<file path="src/rtl/dmem_ctrl.sv">
`default_nettype none
// =============================================================================
// dmem_ctrl : sequencer and round-robin arbiter (M stage vs loader) for the
//             single-ported data memory; sticky dmem_error halts all grants.
//             Optional macro DMEM_ALIGN_CHECK_EN also faults on addr[2:0] != 0.
// Revision  : 1.0
// =============================================================================
module dmem_ctrl #(
    parameter int MEM_WORDS = 2048,
    parameter int MEM_LAT   = 2,
    parameter int DATA_W    = 64
) (
    input  logic              clk,
    input  logic              rst,
    input  logic              m_req,
    input  logic [3:0]        icode,
    input  logic [DATA_W-1:0] valA,
    input  logic [DATA_W-1:0] valE,
    input  logic [DATA_W-1:0] valP,
    output logic              m_done,
    output logic              m_stall,
    output logic [DATA_W-1:0] valM,
    input  logic              ld_req,
    input  logic              ld_we,
    input  logic [DATA_W-1:0] ld_addr,
    input  logic [DATA_W-1:0] ld_wdata,
    output logic              ld_ack,
    output logic [DATA_W-1:0] ld_rdata,
    output logic              mem_en,
    output logic              mem_we,
    output logic [DATA_W-1:0] mem_addr,
    output logic [DATA_W-1:0] mem_wdata,
    input  logic [DATA_W-1:0] mem_rdata,
    output logic              dmem_error
);

    localparam int                CNT_W        = (MEM_LAT > 1) ? $clog2(MEM_LAT) : 1;
    localparam logic [CNT_W-1:0]  CNT_INIT     = CNT_W'(MEM_LAT - 1);
    localparam logic [DATA_W-1:0] ADDR_LIMIT   = DATA_W'(MEM_WORDS);
    localparam logic              GRANT_PIPE   = 1'b0;
    localparam logic              GRANT_LOADER = 1'b1;

    typedef enum logic [1:0] {
        S_IDLE   = 2'd0,
        S_ACCESS = 2'd1,
        S_RESP   = 2'd2,
        S_HALT   = 2'd3
    } state_t;

    state_t             state_q, state_d;
    logic [CNT_W-1:0]   cnt_q, cnt_d;
    logic               last_grant_q, last_grant_d;
    logic               owner_q, owner_d;
    logic               m_done_q, m_done_d;
    logic               ld_ack_q, ld_ack_d;
    logic [DATA_W-1:0]  val_m_q, val_m_d;
    logic [DATA_W-1:0]  ld_rdata_q, ld_rdata_d;
    logic               mem_en_q, mem_en_d;
    logic               mem_we_q, mem_we_d;
    logic [DATA_W-1:0]  mem_addr_q, mem_addr_d;
    logic [DATA_W-1:0]  mem_wdata_q, mem_wdata_d;
    logic               dmem_error_q, dmem_error_d;

    logic               pipe_memop, pipe_we;
    logic [DATA_W-1:0]  pipe_addr, pipe_wdata;
    logic               pipe_pend, ld_pend, grant_pipe, grant_ld;
    logic               sel_we, addr_bad;
    logic [DATA_W-1:0]  sel_addr, sel_wdata;

    always_comb begin
        pipe_memop = 1'b0;
        pipe_we    = 1'b0;
        pipe_addr  = valE;
        pipe_wdata = valA;
        case (icode)
            4'h4, 4'hA: begin pipe_memop = 1'b1; pipe_we = 1'b1; end
            4'h8:       begin pipe_memop = 1'b1; pipe_we = 1'b1; pipe_wdata = valP; end
            4'h5:       pipe_memop = 1'b1;
            4'hB, 4'h9: begin pipe_memop = 1'b1; pipe_addr = valA; end
            default:    ;
        endcase
    end

    assign pipe_pend  = m_req & pipe_memop;
    assign ld_pend    = ld_req;
    // Round robin: on contention the side that did not win last time goes next.
    assign grant_pipe = pipe_pend & (~ld_pend | (last_grant_q == GRANT_LOADER));
    assign grant_ld   = ld_pend & ~grant_pipe;
    assign sel_we     = grant_pipe ? pipe_we    : ld_we;
    assign sel_addr   = grant_pipe ? pipe_addr  : ld_addr;
    assign sel_wdata  = grant_pipe ? pipe_wdata : ld_wdata;

`ifdef DMEM_ALIGN_CHECK_EN
    assign addr_bad = (sel_addr >= ADDR_LIMIT) || (sel_addr[2:0] != 3'b000);
`else
    assign addr_bad = (sel_addr >= ADDR_LIMIT);
`endif

    always_comb begin
        state_d      = state_q;
        cnt_d        = cnt_q;
        last_grant_d = last_grant_q;
        owner_d      = owner_q;
        m_done_d     = 1'b0;
        ld_ack_d     = 1'b0;
        val_m_d      = val_m_q;
        ld_rdata_d   = ld_rdata_q;
        mem_en_d     = mem_en_q;
        mem_we_d     = mem_we_q;
        mem_addr_d   = mem_addr_q;
        mem_wdata_d  = mem_wdata_q;
        dmem_error_d = dmem_error_q;
        case (state_q)
            S_IDLE: begin
                if (grant_pipe || grant_ld) begin
                    last_grant_d = grant_ld ? GRANT_LOADER : GRANT_PIPE;
                    owner_d      = grant_ld ? GRANT_LOADER : GRANT_PIPE;
                    if (addr_bad) begin
                        // Faulting access never reaches the array but still completes.
                        state_d      = S_HALT;
                        dmem_error_d = 1'b1;
                        m_done_d     = grant_pipe;
                        ld_ack_d     = grant_ld;
                    end else begin
                        state_d     = S_ACCESS;
                        cnt_d       = CNT_INIT;
                        mem_en_d    = 1'b1;
                        mem_we_d    = sel_we;
                        mem_addr_d  = sel_addr;
                        mem_wdata_d = sel_wdata;
                    end
                end
            end
            S_ACCESS: begin
                if (cnt_q == '0) begin
                    state_d  = S_RESP;
                    mem_en_d = 1'b0;
                    mem_we_d = 1'b0;
                    if (owner_q == GRANT_PIPE) begin
                        m_done_d = 1'b1;
                        if (!mem_we_q) val_m_d = mem_rdata;
                    end else begin
                        ld_ack_d = 1'b1;
                        if (!mem_we_q) ld_rdata_d = mem_rdata;
                    end
                end else begin
                    cnt_d = cnt_q - 1'b1;
                end
            end
            S_RESP:  state_d = S_IDLE;
            S_HALT:  state_d = S_HALT;
        endcase
    end

    always_ff @(posedge clk or posedge rst) begin
        if (rst) begin
            state_q      <= S_IDLE;
            cnt_q        <= '0;
            last_grant_q <= GRANT_LOADER;
            owner_q      <= GRANT_PIPE;
            m_done_q     <= 1'b0;
            ld_ack_q     <= 1'b0;
            val_m_q      <= '0;
            ld_rdata_q   <= '0;
            mem_en_q     <= 1'b0;
            mem_we_q     <= 1'b0;
            mem_addr_q   <= '0;
            mem_wdata_q  <= '0;
            dmem_error_q <= 1'b0;
        end else begin
            state_q      <= state_d;
            cnt_q        <= cnt_d;
            last_grant_q <= last_grant_d;
            owner_q      <= owner_d;
            m_done_q     <= m_done_d;
            ld_ack_q     <= ld_ack_d;
            val_m_q      <= val_m_d;
            ld_rdata_q   <= ld_rdata_d;
            mem_en_q     <= mem_en_d;
            mem_we_q     <= mem_we_d;
            mem_addr_q   <= mem_addr_d;
            mem_wdata_q  <= mem_wdata_d;
            dmem_error_q <= dmem_error_d;
        end
    end

    // Stall is forced low while reset is asserted so every output reads 0.
    assign m_stall    = pipe_pend & ~m_done_q & ~rst;
    assign m_done     = m_done_q;
    assign valM       = val_m_q;
    assign ld_ack     = ld_ack_q;
    assign ld_rdata   = ld_rdata_q;
    assign mem_en     = mem_en_q;
    assign mem_we     = mem_we_q;
    assign mem_addr   = mem_addr_q;
    assign mem_wdata  = mem_wdata_q;
    assign dmem_error = dmem_error_q;

endmodule
`default_nettype wire

</file>
<file path="config.mk">
export PLATFORM = asap7
export DESIGN_NAME = dmem_ctrl
export DESIGN_NICKNAME = d
export VERILOG_FILES = /design/src/rtl/dmem_ctrl.sv
export SDC_FILE = /design/constraint.sdc
export NUM_CORES = 1
export LEC_CHECK = 0
export BUFFER_PORTS_ARGS = -buffer_cell BUFx2_ASAP7_75t_R
export CELL_PAD_IN_SITES_DETAIL_PLACEMENT = 0
export CELL_PAD_IN_SITES_GLOBAL_PLACEMENT = 1
export CORE_MARGIN = 1
export CORE_UTILIZATION = 39
export CORNER = BC
export DETAILED_ROUTE_END_ITERATION = 10
export PLACE_DENSITY = 0.87
export SETUP_SLACK_MARGIN = 2.0
export SLEW_MARGIN = 20
export SYNTH_ARGS = -nofsm -noshare
export SYNTH_HDL_FRONTEND = slang
export SYNTH_SLANG_ARGS = --single-unit
</file>
<file path="constraint.sdc">
# times in ps, capacitances in fF
create_clock -name clk -period 810 [get_ports clk]
set_input_delay 40.5 -clock clk [delete_from_list [all_inputs] [get_ports clk]]
set_output_delay 40.5 -clock clk [all_outputs]
set_load 3 [all_outputs]
</file>
Word level (Yosys, flattened, before mapping):

Cells that the tools add are included.

* bits of input ports: 393
* memories: 0
* latch bits: 0
* ROM bits: 0
* output and inout port bits: 262
* register bits: 266
* memory bits (writable): 0

* equal/unequal tests: 12
* multiply operators: 0
* reductions and logical operators: 14
* shift operators: 0
* muxes and demuxes: 31
* div/mod/pow operators: 0
* order comparisons: 1
* bitwise gates (word level): 14
* add/sub/neg operators: 1

Operators by type and width (count)
* $mux 64: 4
* $ge 64x12->1 const B: 1
* $mux 1: 18
* $eq 4x4->1 const B: 4
* $reduce_and 4->1: 3
* $pmux 1 s2: 5
* $reduce_and 3->1: 3
* $eq 4x3->1 const B: 2
* $not 1->1: 8
* $pmux 2 s4: 1
* $mux 2: 3
* $ne 2x2->1 const B: 3
* $reduce_or 6->1: 1
* $and 1x1->1: 5
* $eq 2x2->1 const B: 2
* $reduce_and 2->1: 2
* $reduce_or 3->1: 1
* $eq 2x1->1 const B: 1
* $logic_not 2->1: 1
* $reduce_bool 2->1: 1
* $reduce_or 2->1: 1
* $logic_or 1x1->1: 1
* $or 1x1->1: 1
* $sub 1x1->1 const B: 1

Logic depth before layout (Yosys ltp):

* depth after elaboration: 10
* depth in mapped cells: 12
* gate-level depth less buffers: 8

Worst setup path after synthesis:

Ideal clock, no wire load.

* kind: input -> output
* from: input rst
* to: output m_stall
* path slack: 69.3 ps
* data arrival time: 700.2 ps
* stages: 2
* required time: 769.5 ps
* path buffers: 0
* path through: INVx1 -> AND3x1

* word-level cells in the longest chain between the ends: 2

RTL lines
* from (decl): line 14 `input logic rst,`
* $not 1->1: line 188 `assign m_stall = pipe_pend & ~m_done_q & ~rst;`
* $and 1x1->1: line 188
* to (decl): line 21 `output logic m_stall,`

No other way between the ends.

Final worst setup path:

* from: register last_grant_q
* to: register mem_addr_q[20], in the netlist mem_addr[20]

* word-level cells in the longest chain between the ends: 6

RTL lines
* from (decl): line 52 `logic last_grant_q, last_grant_d;`
* from (signal assigned): line 173 `last_grant_q <= last_grant_d;`
* $or 1x1->1 *: line 87 `assign grant_pipe = pipe_pend & (~ld_pend | (last_grant_q == GRANT_LOADER));`
* $and 1x1->1 *: line 87
* $mux 64 or $not 1->1 (tied branches): line 90, 88
* $ge 64x12->1 or $and 1x1->1 (tied branches): line 96, 88
* $not 1->1 (no source line) or $logic_or 1x1->1 (tied branches)
* $reduce_and 3->1 (no source line)
* to (signal assigned): line 181 `mem_addr_q <= mem_addr_d;`
* to (decl): line 60 `logic [DATA_W-1:0] mem_addr_q, mem_addr_d;`

Mark *: on every way between the ends. The rest lies on a longest branch, timed or not.
A chain may end at the register's enable or synchronous reset.

==> results.json <==
{
  "timing.hold.ws_ps": -0.159,
  "total_m4_wirelength_after_detailed_routing_um": 1040,
  "design.die.area_um2": 663,
  "antenna_cells": 0,
  "io_pins": 655,
  "cap_viol_max_count": 0,
  "die_w_um": 25.8,
  "post_synth_main_area_contributors": "DFFASRHQNx1_ASAP7_75t_R, OA21x2_ASAP7_75t_R, AO31x2_ASAP7_75t_R, AND2x2_ASAP7_75t_R, AO21x1_ASAP7_75t_R",
  "tritoncts.num_buffers": 15,
  "critPathMostFrequentCell": "BUFx6f_ASAP7_75t_R",
  "detailedRoute.firstPassIterationCount": 6,
  "placementRows": 87,
  "rsz0062_at_grt": "no",
  "grt_pass1_wl_um": 10200,
  "postCtsResizedCells": 0,
  "post_cts.repair.setup_buffers": 0,
  "place_hpwl_um": 5540,
  "finish.utilization_pct": 51.8,
  "groute.usage.overall_pct": 12.3,
  "violations": "negative hold slack",
  "ctsHoldBuffers": 64,
  "post_synth_instance_area_um2": 220,
  "vdd_drop_max_mv": 2.48,
  "area_of_the_core_region_um2": 557,
  "slowest_delay_ps": 87,
  "ys.flop_type": "DFFASRHQNx1_ASAP7_75t_R",
  "timing.critical_path.to_type": "flip-flop",
  "antenna_left": 0,
  "wirelength_um": 7040,
  "cellPowerDensity_mw_per_mm2": 6700,
  "crit_path_top_delay_cell": "AND4x2_ASAP7_75t_R",
  "max_freq_ghz": 1.79,
  "final-setup-viol-count": 0,
  "max_slew.worst_pin.slew_ps": 195,
  "route.detailed.wl_per_inst_um": 2.64,
  "worstHoldPathType": "primary input to asynchronous set/reset pin",
  "min_period_ps": 559,
  "synthDistinctLibCells": 32,
  "synth.avg_cell_area_um2": 0.140,
  "detailroute.via_count": 18400,
  "timing.critical_path.cells": "AOI221x1 -> BUFx6f -> OR5x1 -> AOI22x1 -> AND4x2 -> AND3x4 -> BUFx6f -> NOR2x2",
  "static-leakage-power_nw": 159,
  "period_share_pct": 69.0,
  "synth_sequential_area_ratio_pct": 45.8,
  "drc_violation_count_after_routing": 0,
  "area.growth.synth_to_final_pct": 31.0,
  "arrival_ps": 616,
  "timing.critical_path.fanout_max": 79,
  "fin_setup_tns_ps": 0,
  "slew_headroom_pct": 39.1,
  "post-synth-top-area-cell": "DFFASRHQNx1_ASAP7_75t_R",
  "drt-m2-wl_um": 2340,
  "synthMostInstantiatedCell": "INVx1_ASAP7_75t_R",
  "outcome": "finished with violations",
  "routed_via_density": 6.89,
  "cts_root_buffer": "BUFx8_ASAP7_75t_R",
  "net_count_final": 2878,
  "ys.warnings.count": 1,
  "post_synth_most_frequent_cells": "INVx1_ASAP7_75t_R, DFFASRHQNx1_ASAP7_75t_R, OA21x2_ASAP7_75t_R, AND2x2_ASAP7_75t_R, AO21x1_ASAP7_75t_R",
  "detailroute.wirelength.m3_um": 3250,
  "critical_path.startpoint_type": "flip-flop",
  "grt_overflow": 0,
  "clk_pin_slew_worst_paths_ps": 17,
  "gpl.final_weighted_congestion": 0.662,
  "cts_max_path_buffers": 3,
  "clock-skew-final_ps": 6.65,
  "netlist.area_leader.share_pct": 45.8,
  "number_of_drc_violations_after_detailed_routing_iteration_0": 502,
  "cts.sink_count": 266,
  "critical_path_type": "flip-flop to flip-flop",
  "synth.ff_latch_count": 266,
  "io_buffers": 654,
  "syn_inst_count": 1568,
  "initial_core_util_pct": 39.5,
  "worst_skew_pair.late_latency_ps": 65,
  "critPathRequiredTime_ps": 868,
  "htreeDepth": 1,
  "drive_above_1_share_pct": 51.1,
  "grt_start_max_net_pins": 135,
  "die_height_um": 25.8,
  "maxSlewViolCount": 0,
  "first_global_vias": 17200,
  "post_synth_arst_share_pct": 100,
  "cts_tree": "done",
  "hold_viol": 3
}
-- cells by family after synthesis --
kind of cell / count (synthesis) / synth area share (%)
other: 1 / 0.0199
DFF: 266 / 45.8
and+or+nand+nor: 457 / 19.8
buffers and inverters: 382 / 9.86
AOI/OAI and AO/OA: 462 / 24.5
-- area by class of cell --
type,instances,area [um2]
clock buffer,20,5.06
sequential,266,101
tap,174,5.07
fill,2848,269
clock inverter,4,0.335
tie,266,11.6
multi-input combinational,919,97.8
timing repair buffer,745,55.6
inverter,272,11.9
-- registers in the layout, summed over array words and instances (netlist names) --
name	count
mem_we	1
mem_addr	64
last_grant_q	1
m_done	1
dmem_error	1
ld_rdata	64
ld_ack	1
valM	64
cnt_q	1
state_q	2
owner_q	1
mem_wdata	64
mem_en	1
-- layout by cell type, fill, tap and decap left out, types with 5 or more instances in the layout --
master,count
NAND2x1_ASAP7_75t_R,137
DFFASRHQNx1_ASAP7_75t_R,266
OR3x1_ASAP7_75t_R,21
AND2x2_ASAP7_75t_R,165
NOR2x1_ASAP7_75t_R,16
INVx1_ASAP7_75t_R,270
AO221x1_ASAP7_75t_R,5
AO31x2_ASAP7_75t_R,64
BUFx3_ASAP7_75t_R,7
OR2x2_ASAP7_75t_R,11
OA21x2_ASAP7_75t_R,216
BUFx6f_ASAP7_75t_R,6
AND3x1_ASAP7_75t_R,5
AO21x1_ASAP7_75t_R,162
OR5x1_ASAP7_75t_R,23
OR4x1_ASAP7_75t_R,33
BUFx2_ASAP7_75t_R,732
NOR2x2_ASAP7_75t_R,40
TIEHIx1_ASAP7_75t_R,266
BUFx16f_ASAP7_75t_R,15
-- worst paths after layout --
path	from	endpoint	slack (ps)	cells past startpoint
hold / removal	rst	mem_addr[30]$_DFFE_PP0P_	-0.2	2
min in group clk	mem_rdata[0]	ld_rdata[0]$_DFFE_PP0P_	4	3
max in group asynchronous	rst	ld_rdata[38]$_DFFE_PP0P_	647	4
setup / recovery	last_grant_q$_DFFE_PP1P_	mem_addr[20]$_DFFE_PP0P_	251	8
setup reg to reg	last_grant_q$_DFFE_PP1P_	mem_addr[20]$_DFFE_PP0P_	251	8
hold reg to reg	mem_addr[32]$_DFFE_PP0P_	mem_addr[32]$_DFFE_PP0P_	41	1
-- layer usage --
| layer | GRT usage [%] | vias to the layer above | part of all wire [%] |
|---|---|---|---|
| M6 | 0 | 2 | 0 |
| M5 | 3.99 | 2 | 5.8 |
| M1 | - | 6616 | - |
| M3 | 24.0 | 1561 | 46 |
| M2 | 25.8 | 9795 | 33 |
| M4 | 6.72 | 385 | 15 |
| M7 | 0.0839 | - | 0.071 |
-- critical path: cells and delay by family (launching register included) --
family                 cells  cell delay [ps]
AO/OA/AOI/OAI              2               89
buffers and inverters      2               89
flip-flops                 1               56
AND/OR/NAND/NOR            4              224
-- power breakdown --
part           total, W  internal, W  switching (W)  leakage, nW
registers      0.000717     0.000617       0.000100         31.0
logic          0.000866     0.000423       0.000442          123
clock network  0.000348     0.000176       0.000171         5.20
total           0.00193      0.00122       0.000714          159
-- per-stage QoR --
step                      hold slack (ps)  cells  setup WS (ps)  power [W]  cell area (um2)
after floorplan                      38.8   1833           69.3    0.00134              232
after global placement               40.7   2564            275    0.00157              276
after detailed placement             40.3   2564            260    0.00158              276
after CTS                           0.294   2652            292    0.00193              286
after global routing                0.259   2666            240    0.00199              288
final                              -0.159   2666            251    0.00193              288
Power figures use the tool's default switching activity.
